### src/rtl/ka60_seq_ctrl_if.sv
// Handshake bundle between the top-level multiplier FSM, the Karatsuba sequencer
// and the shared 30x30 carry-less multiplier pipeline.
`timescale 1ns/1ps
interface ka60_seq_ctrl_if;
    localparam int unsigned N  = 60;
    localparam int unsigned H  = N / 2;
    localparam int unsigned PW = 2 * H - 1;
    localparam int unsigned OW = 2 * N - 1;

    logic          start;
    logic [N-1:0]  a_in;
    logic [N-1:0]  b_in;
    logic          busy;
    logic          done;
    logic [OW-1:0] product;
    logic [H-1:0]  mul_a;
    logic [H-1:0]  mul_b;
    logic          mul_valid;
    logic [PW-1:0] mul_res;
    logic          mul_res_valid;

    modport master (
        output start, a_in, b_in, mul_res, mul_res_valid,
        input  busy, done, product, mul_a, mul_b, mul_valid
    );

    modport slave (
        input  start, a_in, b_in, mul_res, mul_res_valid,
        output busy, done, product, mul_a, mul_b, mul_valid
    );
endinterface

### src/rtl/ka60_seq_ctrl.sv
// One Karatsuba level for a 60x60 GF(2) multiply: three half-width products are
// issued in sequence to a shared pipelined multiplier and recombined into 119 bits.
`timescale 1ns/1ps
module overlap_module_59bit (
    input  logic [58:0]  in1,
    input  logic [58:0]  in2,
    input  logic [58:0]  in3,
    output logic [118:0] out
);
    assign out = {60'd0, in1} ^ {30'd0, in2, 30'd0} ^ {in3, 60'd0};
endmodule

module ka60_seq_ctrl (
    input  logic             clk,
    input  logic             rst_n,
    ka60_seq_ctrl_if.slave   bus
);
    localparam int unsigned N  = 60;
    localparam int unsigned H  = N / 2;
    localparam int unsigned PW = 2 * H - 1;
    localparam int unsigned OW = 2 * N - 1;

    typedef enum logic [2:0] {IDLE, ISSUE, WAIT, COMBINE, DONE} state_t;

    state_t        state, state_nxt;
    logic [N-1:0]  a_q, a_nxt, b_q, b_nxt;
    logic [1:0]    iss_cnt, iss_cnt_nxt, res_cnt, res_cnt_nxt;
    logic [PW-1:0] p0, p0_nxt, p2, p2_nxt, pm, pm_nxt;
    logic [PW-1:0] mid_c;
    logic [OW-1:0] prod_c;
    logic          capture_c, last_res_c;
    logic          busy_nxt, done_nxt, mul_valid_nxt;
    logic [H-1:0]  mul_a_nxt, mul_b_nxt;

    assign mid_c = pm ^ p0 ^ p2;

    overlap_module_59bit u_overlap (
        .in1 (p0),
        .in2 (mid_c),
        .in3 (p2),
        .out (prod_c)
    );

    // Next state, result steering and the next-cycle values of the registered outputs.
    always_comb begin
        state_nxt     = state;
        a_nxt         = a_q;
        b_nxt         = b_q;
        iss_cnt_nxt   = iss_cnt;
        res_cnt_nxt   = res_cnt;
        p0_nxt        = p0;
        p2_nxt        = p2;
        pm_nxt        = pm;
        mul_a_nxt     = '0;
        mul_b_nxt     = '0;
        capture_c     = ((state == ISSUE) || (state == WAIT)) && bus.mul_res_valid
                        && (res_cnt != 2'd3);
        last_res_c    = capture_c && (res_cnt == 2'd2);

        unique case (state)
            IDLE: begin
                if (bus.start) begin
                    a_nxt       = bus.a_in;
                    b_nxt       = bus.b_in;
                    iss_cnt_nxt = '0;
                    res_cnt_nxt = '0;
                    state_nxt   = ISSUE;
                end
            end
            ISSUE: begin
                iss_cnt_nxt = iss_cnt + 2'd1;
                if (iss_cnt == 2'd2) state_nxt = last_res_c ? COMBINE : WAIT;
            end
            WAIT: begin
                if (last_res_c || (res_cnt == 2'd3)) state_nxt = COMBINE;
            end
            COMBINE: state_nxt = DONE;
            DONE:    state_nxt = IDLE;
            default: state_nxt = IDLE;
        endcase

        if (capture_c) begin
            unique case (res_cnt)
                2'd0:    p0_nxt = bus.mul_res;
                2'd1:    p2_nxt = bus.mul_res;
                default: pm_nxt = bus.mul_res;
            endcase
            res_cnt_nxt = res_cnt + 2'd1;
        end

        mul_valid_nxt = (state_nxt == ISSUE);
        busy_nxt      = (state_nxt != IDLE);
        done_nxt      = (state_nxt == DONE);

        // Issue order P0, P2, Pm; operands come from the values being latched this cycle.
        if (mul_valid_nxt) begin
            unique case (iss_cnt_nxt)
                2'd0: begin
                    mul_a_nxt = a_nxt[H-1:0];
                    mul_b_nxt = b_nxt[H-1:0];
                end
                2'd1: begin
                    mul_a_nxt = a_nxt[N-1:H];
                    mul_b_nxt = b_nxt[N-1:H];
                end
                2'd2: begin
                    mul_a_nxt = a_nxt[H-1:0] ^ a_nxt[N-1:H];
                    mul_b_nxt = b_nxt[H-1:0] ^ b_nxt[N-1:H];
                end
                default: begin
                    mul_a_nxt = '0;
                    mul_b_nxt = '0;
                end
            endcase
        end
    end

    always_ff @(posedge clk or negedge rst_n) begin
        if (!rst_n) begin
            state         <= IDLE;
            a_q           <= '0;
            b_q           <= '0;
            iss_cnt       <= '0;
            res_cnt       <= '0;
            p0            <= '0;
            p2            <= '0;
            pm            <= '0;
            bus.busy      <= 1'b0;
            bus.done      <= 1'b0;
            bus.mul_valid <= 1'b0;
            bus.mul_a     <= '0;
            bus.mul_b     <= '0;
            bus.product   <= '0;
        end else begin
            state         <= state_nxt;
            a_q           <= a_nxt;
            b_q           <= b_nxt;
            iss_cnt       <= iss_cnt_nxt;
            res_cnt       <= res_cnt_nxt;
            p0            <= p0_nxt;
            p2            <= p2_nxt;
            pm            <= pm_nxt;
            bus.busy      <= busy_nxt;
            bus.done      <= done_nxt;
            bus.mul_valid <= mul_valid_nxt;
            bus.mul_a     <= mul_a_nxt;
            bus.mul_b     <= mul_b_nxt;
            if (state == COMBINE) bus.product <= prod_c;
        end
    end
endmodule

### src/flat_wrapper.sv
// flat-port wrapper written by rule: the top's interface ports become plain ports
module ka60_seq_ctrl_flat 
  (clk, rst_n, bus_start, bus_a_in, bus_b_in, bus_mul_res, bus_mul_res_valid, bus_busy, bus_done, bus_product, bus_mul_a, bus_mul_b, bus_mul_valid);
  ka60_seq_ctrl_if bus_i ();
  input  logic clk;
  input  logic rst_n;
  input wire logic [$bits(bus_i.start)-1:0] bus_start;
  input wire logic [$bits(bus_i.a_in)-1:0] bus_a_in;
  input wire logic [$bits(bus_i.b_in)-1:0] bus_b_in;
  input wire logic [$bits(bus_i.mul_res)-1:0] bus_mul_res;
  input wire logic [$bits(bus_i.mul_res_valid)-1:0] bus_mul_res_valid;
  output wire logic [$bits(bus_i.busy)-1:0] bus_busy;
  output wire logic [$bits(bus_i.done)-1:0] bus_done;
  output wire logic [$bits(bus_i.product)-1:0] bus_product;
  output wire logic [$bits(bus_i.mul_a)-1:0] bus_mul_a;
  output wire logic [$bits(bus_i.mul_b)-1:0] bus_mul_b;
  output wire logic [$bits(bus_i.mul_valid)-1:0] bus_mul_valid;
  assign bus_i.start = bus_start;
  assign bus_i.a_in = bus_a_in;
  assign bus_i.b_in = bus_b_in;
  assign bus_i.mul_res = bus_mul_res;
  assign bus_i.mul_res_valid = bus_mul_res_valid;
  assign bus_busy = bus_i.busy;
  assign bus_done = bus_i.done;
  assign bus_product = bus_i.product;
  assign bus_mul_a = bus_i.mul_a;
  assign bus_mul_b = bus_i.mul_b;
  assign bus_mul_valid = bus_i.mul_valid;
  ka60_seq_ctrl u_core (.clk(clk), .rst_n(rst_n), .bus(bus_i));
endmodule
### config.mk
export PLATFORM = ihp-sg13g2
export DESIGN_NAME = ka60_seq_ctrl_flat
export DESIGN_NICKNAME = d
export VERILOG_FILES = /design/src/rtl/ka60_seq_ctrl_if.sv /design/src/rtl/ka60_seq_ctrl.sv /design/src/flat_wrapper.sv
export SDC_FILE = /design/constraint.sdc
export NUM_CORES = 1
export LEC_CHECK = 0
export BUFFER_PORTS_ARGS = -buffer_cell sg13g2_buf_2
export CAP_MARGIN = 20
export CORE_ASPECT_RATIO = 1.4
export CORE_MARGIN = 20
export CORE_UTILIZATION = 50
export CTS_BUF_LIST = sg13g2_buf_4
export DETAILED_ROUTE_END_ITERATION = 8
export PLACE_DENSITY = 0.74
export SYNTH_ARGS = -nofsm -noshare
export SYNTH_HDL_FRONTEND = slang
export SYNTH_SLANG_ARGS = --single-unit
### constraint.sdc
create_clock -name clk -period 1.6 [get_ports clk]
set_input_delay 0.24 -clock clk [delete_from_list [all_inputs] [get_ports clk]]
set_output_delay 0.24 -clock clk [all_outputs]
set_load 0.01 [all_outputs]
* After elaboration in Yosys (flattened, before gate mapping)
Index checks and enable logic that the tools add are counted.
** Word-level totals
- Input bits :: 183
- Bits in registers :: 486
- Output and inout bits :: 182
- Logic and storage cells :: 69
** Operators by class
- $add $sub $neg :: 2
- Equal/unequal tests :: 12
- Multiplexer cells :: 18
- Reduce and logical (&&, ||, !) cells :: 16
- Bitwise gates (word level) :: 7
** Operators by type and width (number)
- 60-bit two-way mux :: 4
- 30-bit case mux with 3 select lines :: 2
- 119-bit XOR :: 1
- 59-bit XOR :: 2
- 59-bit by 89-bit XOR with 89-bit output :: 1
- 30-bit two-way mux :: 2
- 30-bit XOR :: 2
- 3-bit case mux with 4 select lines :: 1
- 3-bit two-way mux :: 3
- 2-bit == test, second input constant :: 4
- 2-bit two-way mux :: 4
- 2-bit AND reduction :: 4
- 3-bit by 1-bit == test with 1-bit output, second input constant :: 2
- 3-bit by 2-bit == test with 1-bit output, second input constant :: 2
- 2-bit by 1-bit adder with 2-bit output, second input constant :: 2
- 2-bit by 1-bit == test with 1-bit output, second input constant :: 2
- 2-bit logical NOT :: 2
- 2-bit case mux with 2 select lines :: 1
- 2-bit nonzero test :: 2
- 3-bit == test, second input constant :: 1
- 1-bit logical AND :: 3
- 3-bit logical NOT :: 1
- 3-bit nonzero test :: 1
- 1-bit logical OR :: 2
- 4 further kinds :: 4

* Longest topological paths before layout
Gate-level depths: netlist of the first run.
- Word-level depth :: 10
- Mapped depth :: 11
- Depth with buffers taken out :: 8

* By module
Synthesis of the first run repeated with hierarchy kept, for this count alone.
** Second synthesis, totals
- Cells, all modules :: 2081
- Area total of the unflattened synthesis :: 43491.1 um^2
** By module, submodules not included
- ka60_seq_ctrl :: seq. area each 23759.6 um^2, cells an instance 1962, area an instance 42206.5 um^2, times used 1
- overlap_module_59bit :: seq. area each 0.0 um^2, cells an instance 119, area an instance 1284.6 um^2, times used 1

* Least setup slack after synthesis of the first run
Ideal clock, no wire load.
- Path kind :: register to register
- Start :: register u_core.bus.done (netlist name)
- End :: register u_core.bus.mul_b[19] (netlist name)
- Clock period less this slack :: 1.329 ns
- Path slack :: 0.271 ns
- Buffers on the path :: 5
- Cell stages (with the launch flop) :: 11
- Library setup time :: 0.126 ns
- Data required time :: 1.474 ns
- Data arrival time :: 1.203 ns
- Cell sequence :: dfrbpq_1 buf_8 nor2_2 and3_1 buf_8 buf_16 buf_16 mux2_2 buf_8 o21ai_1 a21oi_2

* Worst setup path in the final report of the first run
- Start :: register u_core.state[1]
- End :: register u_core.bus.mul_a[10] (netlist name)
** Between the ends
- Longest elaborated chain between the ends :: 10
- Elaborated cells between the ends (all ways) :: 23
- Classes of those cells :: 6 x eq/ne; 9 x mux; 1 x bitwise; 7 x reduce/logical
** RTL lines
- start: declaration :: RTL line ka60_seq_ctrl.sv:25 : state_t state, state_nxt;
- start signal: assignment :: RTL line ka60_seq_ctrl.sv:135 : state <= state_nxt;
- 3-bit by 1-bit == test with 1-bit output / 3-bit by 2-bit == test with 1-bit output (equally long branches) :: RTL line ka60_seq_ctrl.sv:56, ka60_seq_ctrl.sv:60
- 1-bit logical OR :: RTL line ka60_seq_ctrl.sv:56 : capture_c = ((state == ISSUE) || (state == WAIT)) && bus.mul_res_valid
- 1-bit logical AND :: RTL line ka60_seq_ctrl.sv:56
- 1-bit logical AND :: RTL line ka60_seq_ctrl.sv:57 : && (res_cnt != 2'd3);
- 1-bit logical AND :: RTL line ka60_seq_ctrl.sv:58 : last_res_c = capture_c && (res_cnt == 2'd2);
- 1-bit two-way mux / 1-bit logical OR (equally long branches) :: RTL line ka60_seq_ctrl.sv:72, ka60_seq_ctrl.sv:75
- 3-bit two-way mux, on equally long branches :: RTL line ka60_seq_ctrl.sv:72, ka60_seq_ctrl.sv:75
- 3-bit case mux with 4 select lines :: RTL line ka60_seq_ctrl.sv:60 : unique case (state)
- 3-bit by 1-bit == test with 1-bit output :: RTL line ka60_seq_ctrl.sv:91 : mul_valid_nxt = (state_nxt == ISSUE);
- 30-bit two-way mux * :: RTL line ka60_seq_ctrl.sv:96 : if (mul_valid_nxt) begin
- named net u_core.mul_a_nxt[10] :: RTL line ka60_seq_ctrl.sv:33 : logic [H-1:0] mul_a_nxt, mul_b_nxt;
The timed path passes the listed nets; every way through them passes the cells marked *.
A chain may end at the register's enable or synchronous reset.

==> flow_summary_export.csv, run 1 <==
group,metric,value,unit
power_and_ir_drop,powerDensity,1016,nW/um^2
power_and_ir_drop,peakVddDrop,11.17,mV
sta,finalClockSkew,0.02181,ns
die,die_area,102800,sq um
outcome,failed_checks,"fanout limit",
power_and_ir_drop,leakagePower,2261,nW
global_route,grt_antenna_before_repair,0,
synth,syn-instance-count,1645,
worst_setup_path,startpoint_type,"register",
final_layout,drive_above_1_share,25.71,%
sta,setup_viol,0,
clock_network,clock_sinks,485,
sta,final_max_slew_viol_count,0,
synth,syn_nets,1828,
final_layout,diodes,0,
sta,drv_fanout,1,
sta,tns,0,ns
global_route,grt_pass1_vias,15780,
place,dp.cells,2119,
worst_setup_path,path_class,"reg -> reg",
worst_hold_path,worst_hold_path.endpoint,"u_core.a_q[48]",
synth,synthFlopType,"dfrbpq_1",
routing,wirelength,78550,um
final_layout,stdcell_count,2431,
place,gp_congestion,0.5856,
worst_setup_path,r2r_setup_slack,0.11,ns
routing,drtIter0Drc,696,
clock_network,root_buffer,"buf_4",
clock_network,cts_buffers,96,
sta,rsz0062_at_grt,"no",
worst_setup_path,rr_worst_depth,9,
flow_run,drv_cap,0,
worst_setup_path,path_max_fanout,8,
sta,hold_viol_final,0,
clock_network,clk_latency,0.47,ns
place,hpwl,57960,um
final_layout,final_cell_mix,"dfrbpq_1, buf_2, mux2_1, buf_1, dlygate4sd3_1",
die,taps,0,
synth,netlist_area,39230,sq um
die,core,76770,sq um
routing,drc,0,
worst_setup_path,arrival,1.79,ns
worst_setup_path,timing.rr.end,"u_core.bus.mul_a[10]",
sta,fmax,671.4,MHz
routing,vias,14690,
synth,ys_seq_area_share,60.57,%
global_route,grt_pass1_wl,117200,um
global_route,gr-usage-all-layers,9.714,%
clock_network,clock_path_buffers,3,
global_route,use_metal3,15.79,%
synth,synthesis.yosys.warnings,1,
routing,via_per_inst,6.041,
clock_network,cts_tree,"built",
global_route,use_metal2,23.76,%
global_route,grt-busiest-layer,"Metal2",
die,initial_core_util,51.10,%
worst_hold_path,holdPathStages,3,
sta,layout_min_cycle_time,1.489,ns
clock_network,clkTransAtPathRegs,0.05,ns
routing,wire_per_inst,32.31,um
worst_setup_path,startpoint,"u_core.state[1]",
final_layout,final_common_cell,"dfrbpq_1",
synth,synth.largest_area_cell,"dfrbpq_1",
clock_network,htreeDepth,4,
global_route,grt_start_max_net_pins,17,
die,dieHeight,371.4,um
global_route,grt_remaining_overflow,0,
final_layout,final_area,46940,sq um
worst_setup_path,required,1.91,ns
outcome,status,"finished, violations left",
final_layout,syn_to_final_growth,19.67,%
die,rows,86,
global_route,metal4_usage,0.1207,%
synth,synth_area_leaders,"dfrbpq_1, mux2_1, xnor2_1",
final_layout,layout.nets,2573,
routing,drtPass1Iterations,5,
synth,ys_ff_latch,485,
routing,ant_nets,0,
die,die-width,276.7,um
worst_hold_path,hold_start,"bus_a_in[48]",
synth,netlist.area_leader.share,60.57,%
synth,yosys.cell_types.count,30,
synth,syn_avg_cell_area,23.85,sq um
worst_setup_path,worstReg2RegStart,"u_core.state[1]",
worst_setup_path,end_kind,"register",
die,io-pin-count,365,
worst_hold_path,hold_path.class,"in -> reg",
place,postPlaceCellArea,42440,sq um
sta,slew_headroom,89.39,%
sta,min_period_over_period,93.09,%
sta,tightest_slew,0.2659,ns
place,numPortBuffers,364,
sta,holdWs,0.08452,ns
how the worst max path moves through the flow:
stage,to,slack [ns],depth (start not counted)
5_1_grt,u_core.p0[20],0.003,9
3_3_place_gp,u_core.p2[7],0.13,8
4_1_cts,u_core.bus.mul_a[13],0.06,8
6_report,u_core.bus.mul_a[10],0.11,9
2_1_floorplan,u_core.bus.mul_b[19],0.27,10
3_5_place_dp,u_core.bus.mul_a[21],0.05,8
power by group:
part           internal [W]  switching (W)  total (W)
clock network       0.00234        0.00287    0.00521
logic               0.00825        0.00766     0.0159
registers            0.0245        0.00208     0.0266
area by class of cell:
class                   count  area (sq um)
clock buffers              97          1408
inverters                   8         50.80
clock inverters            42         274.0
repair buffers            803          8537
fillers                  3511         29830
multi-input cells         996         12910
flip-flops and latches    485         23760
cells by family after synthesis:
| family | Yosys count | synth area share (%) |
|---|---|---|
| compound gates | 217 | 5.587 |
| xor+xnor | 148 | 5.476 |
| buf+inv | 164 | 6.531 |
| flops | 485 | 60.57 |
| mux | 329 | 15.37 |
| simple gates | 302 | 6.471 |
cell usage after synthesis (4+ instances only):
library cell	number
dfrbpq_1	485
mux2_1	297
xnor2_1	146
nand2_1	136
o21ai_1	92
a21oi_1	82
buf_2	44
buf_4	42
buf_8	40
nand3_1	40
mux2_2	32
nor2b_1	32
nand2b_1	30
a221oi_1	29
nor3_1	28
buf_1	21
nand2_2	18
nor2_1	10
a21oi_2	9
buf_16	9
inv_1	7
a21o_1	4
per-layer routing:
layer	routed length, um	up-vias
Metal1	-	7538
Metal2	41080	6870
Metal3	35810	274
Metal4	1639	4
Metal5	13	-
worst max-delay path, stage by stage, from the launching register on:
cell and delay, ns:
dfrbpq_1 0.23, nor2_2 0.11, and3_1 0.17, buf_8 0.10, buf_8 0.09, buf_1 0.13
mux2_1 0.24, nor2b_1 0.07, a221oi_1 0.05, nor3_1 0.16
per-stage QoR:
| stage | total power [W] | util, % | setup slack (ns) |
|---|---|---|---|
| after floorplan | 0.03869 | - | 0.2713 |
| after global placement | 0.04178 | 55.28 | 0.1342 |
| after detailed placement | 0.04230 | 55.28 | 0.05047 |
| after CTS | 0.04769 | 60.90 | 0.05733 |
| after global routing | 0.05009 | 61.15 | 0.003022 |
| final | 0.04771 | 61.15 | 0.1106 |
sequential cells by signal, summed over array words and instances, names as in the netlist, 2 cells and up:
signal / flops
u_core.a_q: 60
u_core.b_q: 60
u_core.bus.mul_a: 30
u_core.bus.mul_b: 30
u_core.bus.product: 119
u_core.iss_cnt: 2
u_core.p0: 59
u_core.p2: 59
u_core.pm: 59
u_core.res_cnt: 2
u_core.state: 2
timing repair:
item	in CTS	in global routing
hold buffers	161	10
setup endpoints to repair	0	86
setup buffers	0	2
resized for setup	0	7
endpoints found under the hold margin	279	10
(Power assumes the default switching activity.)
==> inputs of run 2 (changes only) <==
- PLACE_DENSITY: 0.74 -> 0.79
==> run 2 against run 1 <==
The flow still finishes with violations (fanout limit). Critical path depth stayed put. First-iteration DRC count is 26% higher. Count of clock-buffer cells in the layout stayed put. Sequential share of layout area is 0.35 points lower. Utilization is 0.43 points higher. Worst hold slack better by 0.035 ns. Cell count stayed put. Non-clock buffer count is 2 lower. Register-to-register slack worse by 0.02 ns. Critical endpoint is now u_core.bus.mul_b[0]. Highest routed layer unchanged.
==> flow_summary_export.csv, run 2 (same netlist as run 1, synthesis figures left out) <==
group,metric,value,unit
routing,drc,0,
outcome,failed_checks,"fanout limit",
power_and_ir_drop,peakVddDrop,21.16,mV
clock_network,htreeDepth,4,
clock_network,clkTransAtPathRegs,0.05,ns
final_layout,area.sequential,23760,sq um
routing,ant_nets,0,
final_layout,stdcell_count,2431,
sta,hold_viol_final,0,
final_layout,reg_top3,"u_core.bus.product: 119 flops, u_core.a_q: 60 flops, u_core.b_q: 60 flops",
worst_setup_path,arrival,1.85,ns
power_and_ir_drop,power_frac_comb,34.0,%
clock_network,clock_path_buffers,3,
power_and_ir_drop,p_seq_share,55.2,%
worst_setup_path,path_max_fanout,8,
die,core,76770,sq um
final_layout,syn_to_final_growth,20.50,%
routing,wire_per_inst,34.03,um
global_route,grt_antenna_before_repair,0,
power_and_ir_drop,powerDensity,1021,nW/um^2
clock_network,clk_latency,0.47,ns
place,dp.cells,2108,
place,gp_congestion,0.6081,
power_and_ir_drop,internal-power,0.03528,W
worst_hold_path,hold_start,"bus_start",
flow_run,drv_cap,0,
sta,min_period_over_period,94.40,%
final_layout,final_cell_mix,"dfrbpq_1, buf_2, mux2_1, dlygate4sd3_1, xnor2_1",
power_and_ir_drop,p_sw,0.01297,W
final_layout,drive_above_1_share,26.90,%
place,hpwl,58750,um
die,rows,86,
global_route,grt_remaining_overflow,0,
worst_setup_path,required,1.94,ns
clock_network,cts_buffers,95,
die,die_area,102800,sq um
sta,finalClockSkew,0.02696,ns
worst_setup_path,rr_worst_depth,9,
worst_setup_path,end_kind,"register",
final_layout,layout.nets,2570,
worst_setup_path,r2r_setup_slack,0.09,ns
global_route,gr-usage-all-layers,10.29,%
sta,drv_fanout,1,
sta,slew_headroom,90.11,%
final_layout,diodes,0,
routing,metal2_length,42990,um
routing,wirelength,82730,um
worst_setup_path,worstReg2RegStart,"u_core.state[1]",
global_route,grt_start_max_net_pins,17,
sta,fmax,662.0,MHz
final_layout,fillers,3420,
worst_hold_path,holdPathStages,3,
worst_setup_path,timing.rr.end,"u_core.bus.mul_b[0]",
power_and_ir_drop,leakagePower,2265,nW
die,initial_core_util,51.10,%
global_route,grt_pass1_vias,15970,
power_and_ir_drop,swShare,26.89,%
outcome,status,"finished, violations left",
sta,holdWs,0.1192,ns
sta,final_max_slew_viol_count,0,
global_route,grt_pass1_wl,123100,um
sta,tightest_slew,0.2480,ns
die,taps,0,
worst_setup_path,path_class,"reg -> reg",
final_layout,multi_input_area,12910,sq um
power_and_ir_drop,p_clk_share,10.8,%
die,io-pin-count,365,
worst_setup_path,startpoint_type,"register",
routing,vias,15100,
routing,wl_metal3,36410,um
sta,setup_viol,0,
routing,drtIter0Drc,877,
worst_hold_path,worst_hold_path.endpoint,"u_core.res_cnt[1]",
routing,via_per_inst,6.211,
final_layout,final_common_cell,"dfrbpq_1",
clock_network,clock_sinks,485,
die,die-width,276.7,um
final_layout,largest_reg_flops,119,
routing,routed-wl-metal4,3313,um
clock_network,root_buffer,"buf_4",
worst_hold_path,hold_path.class,"in -> reg",
die,dieHeight,371.4,um
routing,drtPass1Iterations,4,
sta,layout_min_cycle_time,1.510,ns
place,numPortBuffers,364,
clock_network,cts_tree,"built",
final_layout,largest-register,"u_core.bus.product",
run 2: cell count changes in the layout (fill, tap and decap cells not counted), moves of 2 or more:
cell and delta:
inv_2 -5, inv_4 -2, buf_4 +16, buf_2 +11, inv_1 +9, buf_8 +8
dlygate4sd3_1 +9, buf_1 -46
run 2: stage by stage:
step           util [%]  setup slack [ns]  cell area (sq um)  total power, W    TNS, ns
6_report          61.57           0.08953              47270         0.04826          0
5_1_grt           61.57         -0.004284              47270         0.05052  -0.008005
4_1_cts           61.40           0.03040              47140         0.04790          0
3_5_place_dp      55.52          -0.03054              42620         0.04250   -0.03054
3_3_place_gp      55.48           0.09953              42590         0.04183          0
2_1_floorplan         -            0.2713              39230         0.03869          0
run 2: power groups by stage:
stage          clock network (W)  logic, W  registers, W
2_1_floorplan                  0    0.0122        0.0265
3_3_place_gp                   0    0.0152        0.0266
3_5_place_dp                   0    0.0157        0.0268
4_1_cts                  0.00524    0.0161        0.0266
5_1_grt                  0.00575    0.0178        0.0270
6_report                 0.00523    0.0164        0.0266
run 2: metal layers:
layer | part of all wire, % | vias to the layer above | GRT usage (%)
Metal4 | 4.0 | 4 | 0.3913
Metal5 | 0.025 | - | 0
Metal3 | 44 | 429 | 15.98
Metal2 | 52 | 7129 | 25.83
Metal1 | - | 7536 | -
run 2: final cells by class:
cell class,instances,area share (%)
Clock inverter,44,0.5566
Timing Repair Buffer,801,18.77
Clock buffer,97,2.979
Inverter,8,0.1113
Multi-Input combinational cell,996,27.32
Sequential cell,485,50.27
run 2: worst max path at each step:
stage                     from                endpoint
5_1_grt        u_core.state[1]     u_core.bus.mul_b[0]
3_3_place_gp   u_core.bus.done  u_core.bus.product[64]
3_5_place_dp   u_core.state[1]    u_core.bus.mul_b[14]
4_1_cts        u_core.state[0]    u_core.bus.mul_b[22]
2_1_floorplan  u_core.bus.done    u_core.bus.mul_b[19]
6_report       u_core.state[1]     u_core.bus.mul_b[0]
run 2: worst max-delay path: stages, from the launching register on:
cell and delay, ns:
dfrbpq_1 0.24, nor2_2 0.09, and3_1 0.16, buf_8 0.10
buf_4 0.13, buf_2 0.16, mux2_1 0.25, nand3_1 0.08
o21ai_1 0.08, a21oi_1 0.11
run 2: repair_timing:
item                                   4_1_cts  5_1_grt
endpoints found under the hold margin      292        6
setup endpoints to repair                    6       56
setup buffers                                0        2
hold buffers                               174        6
gates resized for setup                      2        9
gates cloned                                 0        0
pin swaps                                    0        1
==> inputs of run 3 (changes only) <==
- CORE_MARGIN: 20 -> default
- CORE_UTILIZATION: 50 -> 58
- HOLD_SLACK_MARGIN: default -> 0.03
- PLACE_DENSITY: 0.79 -> 0.89
==> run 3 against run 2 <==
The run still ends with fanout limit unresolved. Largest power group unchanged. Critical path type unchanged. Cell count is the same. Count of clock-buffer cells in the layout is the same. Utilization up 8.4 points. Routed wire length up 7.1%. Sequential share of layout area is 0.27 points higher. Clock power up 2%. Die area fell by 15%. Sequential power barely moved. Worst hold slack got worse by 0.017 ns.
==> flow_summary_export.csv, run 3 (same netlist as run 1, synthesis figures left out) <==
group,metric,value,unit
routing,drtIter0Drc,1249,
worst_setup_path,end_kind,"register",
routing,wl_metal3,33520,um
power_and_ir_drop,peakVddDrop,12.85,mV
routing,ant_nets,0,
final_layout,syn_to_final_growth,19.86,%
routing,wirelength,88590,um
sta,slew_headroom,89.03,%
global_route,grt_start_max_net_pins,17,
worst_hold_path,hold_path.class,"in -> reg",
sta,tightest_slew,0.2750,ns
die,dieHeight,342.7,um
final_layout,diodes,0,
routing,wire_per_inst,36.44,um
power_and_ir_drop,p_total,0.04889,W
worst_setup_path,worstReg2RegStart,"u_core.state[1]",
die,taps,0,
worst_setup_path,crit_path_top_delay_cell,"dfrbpq_1",
sta,hold_viol_final,0,
worst_hold_path,hold_start,"bus_a_in[59]",
worst_setup_path,timing.rr.end,"u_core.bus.mul_a[23]",
sta,min_period_over_period,95.92,%
flow_run,drv_cap,0,
clock_network,clock_path_buffers,3,
routing,via_per_inst,6.680,
worst_setup_path,path_class,"reg -> reg",
worst_hold_path,worst_hold_path.endpoint,"u_core.a_q[59]",
die,die-width,254.8,um
worst_setup_path,startpoint_type,"register",
routing,drtPass1Iterations,5,
final_layout,layout.nets,2568,
final_layout,largest-register,"u_core.bus.product",
global_route,grt_pass1_vias,16400,
worst_setup_path,cpPeakStageDelay,0.23,ns
place,numPortBuffers,364,
sta,final_max_slew_viol_count,0,
worst_hold_path,holdPathStages,3,
routing,routed-wl-metal4,7605,um
worst_setup_path,r2r_setup_slack,0.07,ns
die,initial_core_util,58.41,%
clock_network,cts_tree,"built",
worst_setup_path,rr_worst_depth,9,
sta,setup_viol,0,
sta,fmax,651.6,MHz
final_layout,drive_above_1_share,26.08,%
routing,drc,0,
global_route,grt_antenna_before_repair,0,
clock_network,root_buffer,"buf_4",
outcome,status,"finished, violations left",
clock_network,clkTransAtPathRegs,0.06,ns
final_layout,final_common_cell,"dfrbpq_1",
worst_setup_path,crit_family,"simple AND/OR/NAND/NOR gates",
global_route,gr-usage-all-layers,13.10,%
final_layout,largest_reg_flops,119,
clock_network,clock_sinks,485,
clock_network,cts_buffers,94,
sta,drv_fanout,1,
final_layout,fillers,2518,
global_route,grt_pass1_wl,131700,um
worst_setup_path,required,1.93,ns
place,gp_congestion,0.5863,
routing,metal2_length,47410,um
final_layout,final_cell_mix,"dfrbpq_1, buf_2, mux2_1, buf_1, dlygate4sd3_1",
place,postPlaceCellArea,42440,sq um
final_layout,final_area,47020,sq um
worst_setup_path,arrival,1.86,ns
place,hpwl,57800,um
clock_network,htreeDepth,4,
outcome,failed_checks,"fanout limit",
power_and_ir_drop,leakagePower,1711,nW
power_and_ir_drop,powerDensity,1040,nW/um^2
sta,layout_min_cycle_time,1.535,ns
die,io-pin-count,365,
routing,routed.top_layer,"Metal5",
worst_setup_path,path_common_cell,"buf_8",
sta,finalClockSkew,0.02585,ns
die,die_area,87320,sq um
clock_network,clk_latency,0.47,ns
global_route,grt_remaining_overflow,0,
worst_setup_path,crit_chain,"nor2_2 > and3_2 > buf_8 > buf_8 > buf_2 > mux2_1 > nor2b_1 > a221oi_1 > nor3_1",
worst_setup_path,path_buf_inv,3,
die,core,67160,sq um
routing,vias,16240,
final_layout,reg_top3,"u_core.bus.product: 119 flops, u_core.a_q: 60 flops, u_core.b_q: 60 flops",
die,rows,81,
worst_setup_path,path_max_fanout,8,
## run 3: changes by cell type in the layout (fill, tap and decap cells not counted), moves of 3 or more
cell and delta:
inv_4 +4, buf_2 -9, inv_1 -6, dlygate4sd3_1 -7
inv_2 +3, buf_4 -11, buf_8 -10, buf_1 +35
## run 3: tightest hold or removal path, stage by stage
cell    delay [ns]
buf_2         0.06
mux2_1        0.14
buf_1         0.09
## run 3: per-layer routing
metal | GRT usage [%] | vias to the layer above
Metal3 | 17.27 | 870
Metal2 | 35.29 | 7796
Metal1 | - | 7556
Metal5 | 0 | -
Metal4 | 1.977 | 17
## run 3: per-stage QoR
stage               hold WS [ns]  utilization [%]  setup TNS [ns]  worst slack, ns  instances
floorplan                 0.2859                -               0           0.2713       1645
global placement          0.2715            63.16               0           0.1571       2113
detailed placement        0.2745            63.18         -0.2045         -0.03208       2115
CTS                      0.04843            69.93               0          0.05286       2430
global route             0.03281            70.00       -0.002778        -0.002638       2431
finish                    0.1021            70.00               0          0.06533       2431
## run 3: worst max path at each step
stage                     from                   end  cells past startpoint
2_1_floorplan  u_core.bus.done  u_core.bus.mul_b[19]                     10
3_3_place_gp   u_core.state[1]  u_core.bus.mul_a[24]                      8
3_5_place_dp   u_core.state[0]         u_core.p2[56]                      9
4_1_cts        u_core.state[1]   u_core.bus.mul_a[7]                      7
5_1_grt        u_core.state[1]  u_core.bus.mul_a[26]                      7
6_report       u_core.state[1]  u_core.bus.mul_a[23]                      9
## run 3: area by class of cell
class | count | area (sq um) | area share [%]
clock inverters | 45 | 297.6 | 0.6329
clock buffers | 97 | 1408 | 2.995
flip-flops and latches | 485 | 23760 | 50.54
repair buffers | 800 | 8578 | 18.25
multi-input cells | 996 | 12920 | 27.48
inverters | 8 | 50.80 | 0.1081
## run 3: power by group
part / internal [W] / switching [W] / total (W)
registers: 0.0245 / 0.00232 / 0.0268
logic: 0.00831 / 0.00842 / 0.0167
clock network: 0.00236 / 0.00300 / 0.00535
## run 3: what timing repair did
action	in CTS	in global routing
hold buffers	173	0
resized for setup	1	16
endpoints found under the setup margin	8	37
endpoints found under the hold margin	301	0
pin swaps	0	1
gates cloned	0	0
setup buffers	0	1
